$ cat src/rtl/detector_jogada_pkg.sv
// Shared types and helpers for the player push-button detector.
package detector_jogada_pkg;

  // FSM states; the encoding is exported unchanged on db_estado.
  typedef enum logic [1:0] {
    ESPERA_SOLTA = 2'd0,  // waiting for every button to be released
    OCIOSO       = 2'd1,  // idle, ready for a new press
    FILTRA       = 2'd2,  // debouncing a candidate press
    EMITE        = 2'd3   // one-cycle play strobe
  } estado_t;

  // Widest button vector the one_hot helper accepts.
  localparam int MAX_BOTOES = 32;

  // True when exactly one bit of vec is set.
  function automatic logic one_hot(input logic [MAX_BOTOES-1:0] vec);
    logic [5:0] pop;
    pop = '0;
    for (int i = 0; i < MAX_BOTOES; i++) begin
      pop = pop + 6'(vec[i]);
    end
    return pop == 6'd1;
  endfunction

endpackage

$ cat src/rtl/detector_jogada_sincronizador.sv
// Two-flop synchroniser bringing the raw buttons into the clock domain.
module sincronizador #(
  parameter int WIDTH = 4
) (
  input  logic             clock,
  input  logic             reset,
  input  logic [WIDTH-1:0] d,
  output logic [WIDTH-1:0] q
);

  logic [WIDTH-1:0] meta_q, meta_d;
  logic [WIDTH-1:0] sync_q, sync_d;

  // Shift chain: first stage may go metastable, second stage is the clean copy.
  always_comb begin
    meta_d = d;
    sync_d = meta_q;
  end

  // Stage registers, cleared by the synchronous reset.
  // NOTE: sequential state uses non-blocking assignments so every flop samples pre-edge values.
  always_ff @(posedge clock) begin
    if (reset) begin
      meta_q <= '0;
      sync_q <= '0;
    end else begin
      meta_q <= meta_d;
      sync_q <= sync_d;
    end
  end

  assign q = sync_q;

endmodule

$ cat src/rtl/detector_jogada.sv
// Push-button conditioner: synchronises, debounces, rejects chords and
// waits for release, producing a one-cycle play strobe and a held one-hot code.
module detector_jogada
  import detector_jogada_pkg::*;
#(
  parameter int N_BOTOES = 4,
  parameter int DEBOUNCE = 4
) (
  input  logic                clock,
  input  logic                reset,
  input  logic [N_BOTOES-1:0] botoes,
  input  logic                habilita,
  output logic                fez_jogada,
  output logic [N_BOTOES-1:0] jogada,
  output logic                erro_multipla,
  output logic [1:0]          db_estado
);

  localparam int CNT_W = $clog2(DEBOUNCE);

  logic [N_BOTOES-1:0] s;

  estado_t             estado_q, estado_d;
  logic [CNT_W-1:0]    cnt_q, cnt_d;
  logic [N_BOTOES-1:0] cand_q, cand_d;
  logic [N_BOTOES-1:0] jogada_q, jogada_d;
  logic                erro_q, erro_d;

  logic                cnt_max;
  logic                cand_valida;

  sincronizador #(
    .WIDTH (N_BOTOES)
  ) u_sinc (
    .clock (clock),
    .reset (reset),
    .d     (botoes),
    .q     (s)
  );

  assign cnt_max     = (cnt_q == CNT_W'(DEBOUNCE - 1));
  assign cand_valida = one_hot(MAX_BOTOES'(cand_q));

  // Next-state, counter, candidate and registered-output logic.
  // NOTE: every signal gets a default first so no path leaves it unassigned (no latches).
  always_comb begin
    estado_d = estado_q;
    cnt_d    = cnt_q;
    cand_d   = cand_q;
    jogada_d = jogada_q;
    erro_d   = 1'b0;

    case (estado_q)
      ESPERA_SOLTA: begin
        // Any pressed button restarts the release filter.
        if (s != '0) begin
          cnt_d = '0;
        end else if (cnt_max) begin
          estado_d = OCIOSO;
          cnt_d    = '0;
        end else begin
          cnt_d = cnt_q + CNT_W'(1);
        end
      end

      OCIOSO: begin
        // Presses made while disabled stay in s and are picked up once enabled.
        if (habilita && (s != '0)) begin
          cand_d   = s;
          cnt_d    = '0;
          estado_d = FILTRA;
        end
      end

      FILTRA: begin
        if (!habilita || (s != cand_q)) begin
          // Bounce, chord change or loss of enable: restart from idle.
          estado_d = OCIOSO;
          cnt_d    = '0;
        end else if (cnt_max) begin
          cnt_d = '0;
          if (cand_valida) begin
            jogada_d = cand_q;
            estado_d = EMITE;
          end else begin
            erro_d   = 1'b1;
            estado_d = ESPERA_SOLTA;
          end
        end else begin
          cnt_d = cnt_q + CNT_W'(1);
        end
      end

      EMITE: begin
        estado_d = ESPERA_SOLTA;
        cnt_d    = '0;
      end

      default: begin
        estado_d = ESPERA_SOLTA;
        cnt_d    = '0;
      end
    endcase
  end

  // State and datapath registers with synchronous reset.
  always_ff @(posedge clock) begin
    if (reset) begin
      estado_q <= ESPERA_SOLTA;
      cnt_q    <= '0;
      cand_q   <= '0;
      jogada_q <= '0;
      erro_q   <= 1'b0;
    end else begin
      estado_q <= estado_d;
      cnt_q    <= cnt_d;
      cand_q   <= cand_d;
      jogada_q <= jogada_d;
      erro_q   <= erro_d;
    end
  end

  // Moore outputs decoded straight from registers.
  assign fez_jogada    = (estado_q == EMITE);
  assign erro_multipla = erro_q;
  assign jogada        = jogada_q;
  assign db_estado     = estado_q;

endmodule

$ cat config.mk
export PLATFORM = ihp-sg13g2
export DESIGN_NAME = detector_jogada
export DESIGN_NICKNAME = d
export VERILOG_FILES = /design/src/rtl/detector_jogada_pkg.sv /design/src/rtl/detector_jogada_sincronizador.sv /design/src/rtl/detector_jogada.sv
export SDC_FILE = /design/constraint.sdc
export NUM_CORES = 1
export LEC_CHECK = 0
export BUFFER_PORTS_ARGS = -buffer_cell sg13g2_buf_2
export CAP_MARGIN = 20
export CORE_MARGIN = 17
export CORE_UTILIZATION = 30
export CTS_BUF_LIST = sg13g2_buf_4
export DETAILED_ROUTE_END_ITERATION = 8
export SLEW_MARGIN = 10
export SYNTH_ARGS = -nofsm -noshare
export SYNTH_HDL_FRONTEND = slang
export SYNTH_SLANG_ARGS = --single-unit
export TNS_END_PERCENT = 30
$ cat constraint.sdc
create_clock -name clock -period 1.25 [get_ports clock]
set_input_delay 0.1875 -clock clock [delete_from_list [all_inputs] [get_ports clock]]
set_output_delay 0.1875 -clock clock [all_outputs]
set_load 0.01 [all_outputs]
==> results of run 1 <==
[layout make-up]
type / instances / share of cell area [%]
Multi-Input combinational cell: 71 / 35.3
Inverter: 3 / 0.736
Sequential cell: 21 / 46.4
Clock inverter: 3 / 0.736
Timing Repair Buffer: 17 / 6.71
Tie cell: 21 / 6.87
Clock buffer: 5 / 3.27
[placed cells by master, fill, tap and decap left out]
cell | Yosys | layout
or3_2 | 1 | 1
buf_2 | 1 | 14
and4_1 | 1 | 1
nor2_1 | 5 | 5
tiehi | 1 | 21
mux2_1 | 7 | 7
buf_1 | 2 | 3
nor3_2 | 1 | 1
xor2_1 | 1 | 1
nand2_1 | 5 | 5
nor3_1 | 4 | 4
buf_4 | 0 | 5
nand2_2 | 1 | 1
or2_1 | 1 | 1
and3_1 | 1 | 1
xnor2_1 | 5 | 5
nor4_2 | 1 | 1
and2_1 | 1 | 1
dfrbpq_1 | 21 | 21
a221oi_1 | 1 | 1
inv_1 | 3 | 6
mux2_2 | 1 | 1
nor2b_1 | 24 | 24
nor2b_2 | 1 | 1
nand3_1 | 2 | 2
or3_1 | 1 | 1
a21oi_1 | 1 | 1
o21ai_1 | 5 | 5
[power by group]
group / switching, mW / total (mW) / internal, mW
Combinational: 0.0308 / 0.0550 / 0.0242
Clock: 0.154 / 0.309 / 0.154
Sequential: 0.00884 / 0.935 / 0.926
[layer usage]
| metal | part of all wire [%] | vias up | track usage [%] | wire length, um |
|---|---|---|---|---|
| Metal5 | 0 | - | 0 | 0 |
| Metal4 | 1.3 | 0 | 0 | 34 |
| Metal3 | 43 | 15 | 4.89 | 1140 |
| Metal2 | 55 | 293 | 8.33 | 1460 |
| Metal1 | - | 406 | - | - |
[registers in the layout (all words and copies together), names as in the netlist]
name	count
cand_q	4
erro_multipla	1
cnt_q	2
u_sinc.meta_q	4
u_sinc.q	4
jogada	4
db_estado	2
[logic make-up (layout without fill, tap and decap cells)]
logic type	Yosys count	count (layout)	share of synthesized area (%)
xor+xnor	6	6	4.69
simple gates	50	50	25.8
flops	21	21	55.4
compound gates	7	7	3.71
other cells	1	21	0.391
buf+inv	6	28	2.15
mux	8	8	7.91
[worst max-delay path: cells and delay by family (launching register included)]
kind	cells	cell delay, ns
flops	1	0.25
mux	1	0.16
simple gates	3	0.45
xor+xnor	1	0.12
[worst paths after layout]
check              startpoint                to  slack, ns
max                 cand_q[3]         jogada[3]       0.16
min                 botoes[3]  u_sinc.meta_q[3]       0.14
max reg2reg         cand_q[3]         jogada[3]       0.16
min reg2reg  u_sinc.meta_q[0]       u_sinc.q[0]       0.26
[metrics by stage]
| step | utilization [%] | instances |
|---|---|---|
| after floorplan | - | 119 |
| after global placement | 36.0 | 133 |
| after detailed placement | 36.0 | 133 |
| after CTS | 37.5 | 141 |
| after global routing | 37.5 | 141 |
| final | 37.5 | 141 |
==> out/results.ini, run 1 <==
[pwr]
static-leakage-power_nw = 239
powerDensity_nw_per_um2 = 586
total_power_mw = 1.30
ir_worst_vdd_mv = 4.45

[worst_setup_path]
crit_arrival_ns = 1.17
crit_path_max_fanout = 6
worstPathCellList = xnor2_1, nand3_1, nor3_2, nand2_2, mux2_1
crit_path_start_kind = flop
required_ns = 1.33
endpoint_kind = flop
path_class = reg -> reg
slowest_delay_ns = 0.25
r2r_cells = 5
worst_path_max_delay_cell = dfrbpq_1

[global_route]
grt.total_usage_pct = 3.20
grt_pass1_wl_mm = 4.23
grt_antenna_before_repair = 0
grt_pass1_vias = 714
grt_max_degree = 9
grt_remaining_overflow = 0

[sta]
setup_violations = 0
timing.hold.ws_ns = 0.143
slew_headroom_pct = 88.0
drv_slew = 0
fin_crit_sh_pct = 87.2
finalHoldViolCount = 0
rsz0062_at_grt = false
fmax_ghz = 0.917
fin_ws_ns = 0.160
fin_skew_ns = 0.00157
fin_setup_tns_ns = 0
drv_fanout = 0
tightest_slew_ns = 0.300
min_period_ns = 1.09

[cts]
clock_latency_ns = 0.19
postCtsHoldBufs = 0
clockBufferDepth = 2
clockRootBuffer = buf_4
cts_tree = done
cts_sinks = 21
numCtsBuffers = 5
cts_setup_buffers = 0
cts_resized = 0
clk_pin_slew_ns = 0.04
htree_levels = 2

[cells_and_area]
regArea_sq_um = 1030
final_layout_size_suffix_gt1_share_pct = 17.7
insertedDiodeCount = 0
synthToLayoutAreaGrowth_pct = 19.3
fillers = 377
multi_input_area_sq_um = 782
stdcell_area_sq_um = 2220
nNetsFinal = 147

[floorplan]
die_y_um = 113
die-area_sq_um = 12700
tap_cells = 0
start_util_pct = 31.4
fp.dieW_um = 113
rows = 20
core-area_sq_um = 5910
io-pin-count = 15

[yosys]
yosys-top-cells-count = nor2b_1, dfrbpq_1, mux2_1
postSynthAreaPerCell_sq_um = 18.8
synth_area_leader_cell = dfrbpq_1
synth_top_area_share_pct = 55.4
syn_area_sq_um = 1860
synth.most_common_cell = nor2b_1
yosysSeqAreaShare_pct = 55.4
netlist_instances = 99
ys.flop_type = dfrbpq_1
synth_warnings = 1
ys_ff_latch = 21
yosysUniqueCellTypes = 27
synth.area.top_cells = dfrbpq_1, nor2b_1, mux2_1

[placement]
placed_cell_area_sq_um = 2130
pre_cts_ws_ns = 0.142
place.gp.congestion = 0.472
io_buffers = 14
hpwl_mm = 2.00

[drt]
routed_via_density = 5.06
wl_per_cell_um = 18.7
wl_mm = 2.64
first_iter_violations = 29
drc_errors = 0
num_vias = 714
first_pass_iters = 4
ant_nets = 0

[job]
cap_violations = 0

[worst_hold_path]
holdPathStages = 2
hp-class = in -> reg

[status]
status = completed

Power figures use the tool's default switching activity.
==> inputs of run 2 (changes only) <==
- CTS_BUF_LIST: sg13g2_buf_4 -> sg13g2_buf_16
==> run 2 against run 1 <==
Compared with the run above: sequential cell count unchanged; cell count unchanged; maximum frequency increased by 0.24%; sequential share of layout area decreased by 3.0 points; die area unchanged; combinational power about the same; largest power group unchanged; critical path depth unchanged; clock-buffer cell count unchanged.
==> out/results.ini, run 2 (synthesis gave the netlist of run 1 again) <==
[status]
status = completed

[worst_setup_path]
crit_arrival_ns = 1.10  ; -0.07 ns
crit_path_max_fanout = 6  ; unchanged
required_ns = 1.27  ; -0.06 ns
crit_path_start_kind = flop
path_class = reg -> reg
endpoint_kind = flop

[drt]
top_layer_used = Metal4
ant_nets = 0  ; unchanged
routed_via_density = 5.01  ; -0.98%
route.metal3.wl_mm = 1.12  ; -2.0%
first_pass_iters = 4  ; unchanged
wl_per_cell_um = 18.3  ; -2.0%
wl_mm = 2.58  ; -2.0%
drt-metal2-wl_mm = 1.38  ; -5.1%
num_vias = 707  ; -0.98%
first_iter_violations = 41  ; +41%
drc_errors = 0  ; unchanged
metal4WireLength_um = 78  ; +130%

[cells_and_area]
nNetsFinal = 147  ; unchanged
insertedDiodeCount = 0  ; unchanged
layout_commonest_cell = nor2b_1
layout_common_cells = nor2b_1, dfrbpq_1, tiehi
synthToLayoutAreaGrowth_pct = 27.6
stdcell_area_sq_um = 2370  ; +7.0%
final_layout_size_suffix_gt1_share_pct = 17.7  ; unchanged

[pwr]
total_power_mw = 1.80  ; +38%
static-leakage-power_nw = 235  ; -1.8%
powerDensity_nw_per_um2 = 758  ; +29%
ir_worst_vdd_mv = 2.12  ; -52%

[cts]
clock_latency_ns = 0.13  ; -0.06 ns
cts_sinks = 21  ; unchanged
clk_pin_slew_ns = 0.02  ; -0.02 ns
clockBufferDepth = 2  ; unchanged
postCtsHoldBufs = 0  ; unchanged
numCtsBuffers = 5  ; unchanged
cts_tree = done
cts_resized = 0  ; unchanged
htree_levels = 2  ; unchanged
clockRootBuffer = buf_16
cts_setup_buffers = 0  ; unchanged

[sta]
setup_violations = 0  ; unchanged
tightest_slew_ns = 0.282  ; -0.0186 ns
rsz0062_at_grt = false
fmax_ghz = 0.919  ; +0.24%
slew_headroom_pct = 88.8  ; +0.74 points
fin_crit_sh_pct = 87.0  ; -0.21 points
fin_setup_tns_ns = 0  ; unchanged
drv_fanout = 0  ; unchanged
fin_skew_ns = 0.00246  ; +0.000887 ns
min_period_ns = 1.09  ; -0.00263 ns
drv_slew = 0  ; unchanged
finalHoldViolCount = 0  ; unchanged

[placement]
placed_cell_area_sq_um = 2130  ; unchanged
io_buffers = 14  ; unchanged
place.gp.congestion = 0.472  ; unchanged
hpwl_mm = 2.00  ; unchanged

[floorplan]
die-area_sq_um = 12700  ; unchanged
fp.dieW_um = 113  ; unchanged
core-area_sq_um = 5910  ; unchanged
rows = 20  ; unchanged
tap_cells = 0  ; unchanged
start_util_pct = 31.4  ; unchanged
io-pin-count = 15  ; unchanged
die_y_um = 113  ; unchanged

[job]
cap_violations = 0  ; unchanged

[global_route]
grt_pass1_vias = 721  ; +0.98%
grt.total_usage_pct = 3.08  ; -0.12 points
grt_max_degree = 9  ; unchanged
grt_remaining_overflow = 0  ; unchanged
grt_antenna_before_repair = 0  ; unchanged
grt_pass1_wl_mm = 4.19  ; -1.0%

[worst_hold_path]
hp-class = in -> reg

-- run 2: changes by cell type in the layout (fill, tap and decap cells not counted) --
cell | before | now
buf_4 | 5 | 0
buf_16 | 0 | 5
-- run 2: power by group --
group | internal [mW] | switching (mW) | total, mW
Combinational | 0.0242 | 0.0308 | 0.0550
Clock | 0.589 | 0.214 | 0.803
Sequential | 0.931 | 0.00867 | 0.940
Total | 1.54 | 0.254 | 1.80
-- run 2: cell type report --
type / instances / area (sq um)
flip-flops and latches: 21 / 1030
repair buffers: 17 / 149
clock buffers: 5 / 227
clock inverters: 3 / 16.3
inverters: 3 / 16.3
fillers: 365 / 3540
multi-input cells: 71 / 782
tie cells: 21 / 152
-- run 2: layer usage --
metal | up-vias | global-route usage (%)
Metal2 | 285 | 7.76
Metal5 | - | 0
Metal1 | 404 | -
Metal4 | 0 | 0
Metal3 | 18 | 4.89
-- run 2: worst paths after layout --
kind,from,end,slack (ns),depth (start not counted)
hold / removal,botoes[2],u_sinc.meta_q[2],0.21,2
setup / recovery,cand_q[3],jogada[3],0.16,5
hold reg to reg,u_sinc.meta_q[1],u_sinc.q[1],0.25,1
setup reg to reg,cand_q[3],jogada[3],0.16,5
-- run 2: worst max-delay path, stage by stage (launching register included) --
cell and delay, ns:
dfrbpq_1 0.24, xnor2_1 0.12, nand3_1 0.16, nor3_2 0.16, nand2_2 0.12, mux2_1 0.16
-- run 2: metrics by stage --
step	util, %	setup slack (ns)	instances	hold slack (ns)
global route	40.1	0.0689	141	0.201
global placement	36.0	0.157	133	0.248
finish	40.1	0.162	141	0.205
floorplan	-	0.295	119	0.246
detailed placement	36.0	0.142	133	0.249
CTS	40.1	0.153	141	0.197
==> inputs of run 3 (changes only) <==
- CORE_AREA: not set -> 17 17 80 83
- CORE_MARGIN: 17 -> not set
- CORE_UTILIZATION: 30 -> not set
- DIE_AREA: not set -> 0 0 97 100
- MAX_ROUTING_LAYER: not set -> Metal4
- PLACE_DENSITY: not set -> 0.7
==> run 3 against run 2 <==
Compared with the run above: global-route usage rose by 3.2 points; die area fell by 24%; critical path depth up 1; worst setup slack got worse by 0.011 ns; final area is 1.2% higher; register-to-register slack hardly changed; clock-buffer cell count unchanged; cell count up 2.1%; power grew 0.25%; clock power about the same; combinational power up 11%; first-iteration DRC count is 20% higher.
==> out/results.ini, run 3 (synthesis gave the netlist of run 1 again) <==
[pwr]
static-leakage-power_nw = 101  ; -57%
ir_worst_vdd_mv = 6.19  ; +190%
powerDensity_nw_per_um2 = 751  ; -0.96%

[drt]
first_iter_violations = 49  ; +20%
wl_mm = 2.69  ; +4.0%
num_vias = 732  ; +3.5%
first_pass_iters = 4  ; unchanged
drt-metal2-wl_mm = 1.50  ; +8.2%
metal4WireLength_um = 83  ; +6.4%
drc_errors = 0  ; unchanged
wl_per_cell_um = 18.6  ; +1.9%
ant_nets = 0  ; unchanged
route.metal3.wl_mm = 1.10  ; -1.3%
routed_via_density = 5.08  ; +1.4%

[cells_and_area]
nNetsFinal = 150  ; +2.0%
layout_commonest_cell = nor2b_1
final_layout_size_suffix_gt1_share_pct = 18.1  ; +0.33 points
layout_common_cells = nor2b_1, dfrbpq_1, tiehi
insertedDiodeCount = 0  ; unchanged
fillers = 190  ; -48%
stdcell_area_sq_um = 2400  ; +1.2%
synthToLayoutAreaGrowth_pct = 29.2

[floorplan]
fp.dieW_um = 97  ; -14%
io-pin-count = 15  ; unchanged
start_util_pct = 49.2  ; +18 points
die-area_sq_um = 9700  ; -24%
die_y_um = 100  ; -11%
core-area_sq_um = 3770  ; -36%
tap_cells = 0  ; unchanged
rows = 16  ; -20%

[global_route]
grt_pass1_wl_mm = 4.56  ; +8.8%
grt_max_degree = 9  ; unchanged
grt_antenna_before_repair = 0  ; unchanged
grt_remaining_overflow = 0  ; unchanged
grt_pass1_vias = 781  ; +8.3%
grt.total_usage_pct = 6.26  ; +3.2 points

[worst_setup_path]
r2r_cells = 6  ; +1
crit_path_start_kind = flop
crit_path_max_fanout = 6  ; unchanged
r2r_start = cand_q[1]
endpoint_kind = flop
path_class = reg -> reg
required_ns = 1.27  ; about the same
crit_arrival_ns = 1.11  ; about the same
rrSetupSlack_ns = 0.15  ; about the same
r2r-end = jogada[0]

[cts]
postCtsHoldBufs = 0  ; unchanged
htree_levels = 2  ; unchanged
cts_resized = 0  ; unchanged
clock_latency_ns = 0.13  ; about the same
clockRootBuffer = buf_16
clockBufferDepth = 2  ; unchanged
cts_sinks = 21  ; unchanged
numCtsBuffers = 5  ; unchanged
cts_tree = done
clk_pin_slew_ns = 0.02  ; about the same
cts_setup_buffers = 0  ; unchanged

[placement]
place.gp.congestion = 0.560  ; +19%
pre_cts_ws_ns = 0.120  ; -0.0219 ns
hpwl_mm = 2.01  ; +0.65%
placed_cell_area_sq_um = 2140  ; +0.68%
io_buffers = 14  ; unchanged

[sta]
drv_fanout = 0  ; unchanged
fmax_ghz = 0.910  ; -1.0%
min_period_ns = 1.10  ; +0.0113 ns
setup_violations = 0  ; unchanged
drv_slew = 0  ; unchanged
slew_headroom_pct = 89.6  ; +0.85 points
fin_crit_sh_pct = 87.9  ; +0.90 points
rsz0062_at_grt = false
fin_setup_tns_ns = 0  ; unchanged
timing.hold.ws_ns = 0.205  ; -0.000284 ns
fin_ws_ns = 0.151  ; -0.0113 ns
tightest_slew_ns = 0.260  ; -0.0214 ns
fin_skew_ns = 0.00118  ; -0.00128 ns
finalHoldViolCount = 0  ; unchanged

[worst_hold_path]
holdPathStages = 2  ; unchanged
hp-class = in -> reg
min_to = u_sinc.meta_q[2]
hold_start = botoes[2]

[status]
status = completed

[job]
cap_violations = 0  ; unchanged

[run 3: changes by cell type in the layout (fill, tap and decap cells not counted), sizes merged]
cell,delta
buf,+3
[run 3: critical path, cell delays in order (launching register included)]
cell      delay (ns)
dfrbpq_1        0.23
xnor2_1         0.12
nand3_1         0.10
buf_4           0.10
nor3_2          0.14
nand2_2         0.13
mux2_1          0.16
[run 3: how the worst max path moves through the flow]
| stage | startpoint | to | slack [ns] | depth (start not counted) |
|---|---|---|---|---|
| 4_1_cts | cand_q[2] | jogada[0] | 0.10 | 5 |
| 2_1_floorplan | cand_q[1] | jogada[0] | 0.30 | 5 |
| 3_5_place_dp | cand_q[2] | jogada[3] | 0.12 | 5 |
| 3_3_place_gp | cand_q[2] | jogada[2] | 0.15 | 5 |
| 6_report | cand_q[1] | jogada[0] | 0.15 | 6 |
| 5_1_grt | cand_q[2] | jogada[2] | 0.02 | 6 |
[run 3: where the power goes]
| part | total, mW | internal [mW] | switching [mW] |
|---|---|---|---|
| logic | 0.0609 | 0.0273 | 0.0335 |
| clock network | 0.802 | 0.589 | 0.213 |
| registers | 0.940 | 0.931 | 0.00893 |
[run 3: routing by layer]
| layer | part of all wire (%) | global-route usage (%) | up-vias |
|---|---|---|---|
| Metal1 | - | - | 409 |
| Metal2 | 56 | 12.1 | 301 |
| Metal3 | 41 | 6.49 | 22 |
| Metal4 | 3.1 | 0.0533 | 0 |
| Metal5 | 0 | - | - |
[run 3: metrics by stage]
stage	cells	power, mW	utilization [%]
after CTS	143	1.81	63.2
after detailed placement	135	1.00	56.8
final	144	1.80	63.6
after global routing	144	1.85	63.6
after global placement	135	1.00	56.8
after floorplan	119	0.983	-
[run 3: cell type report]
cell class                 count  area (sq um)  area share (%)
multi-input combinational     71           782            32.6
tie                           21           152            6.35
clock buffer                   5           227            9.45
sequential                    21          1030            42.9
inverter                       3          16.3           0.680
timing repair buffer          20           178            7.41
clock inverter                 3          16.3           0.680
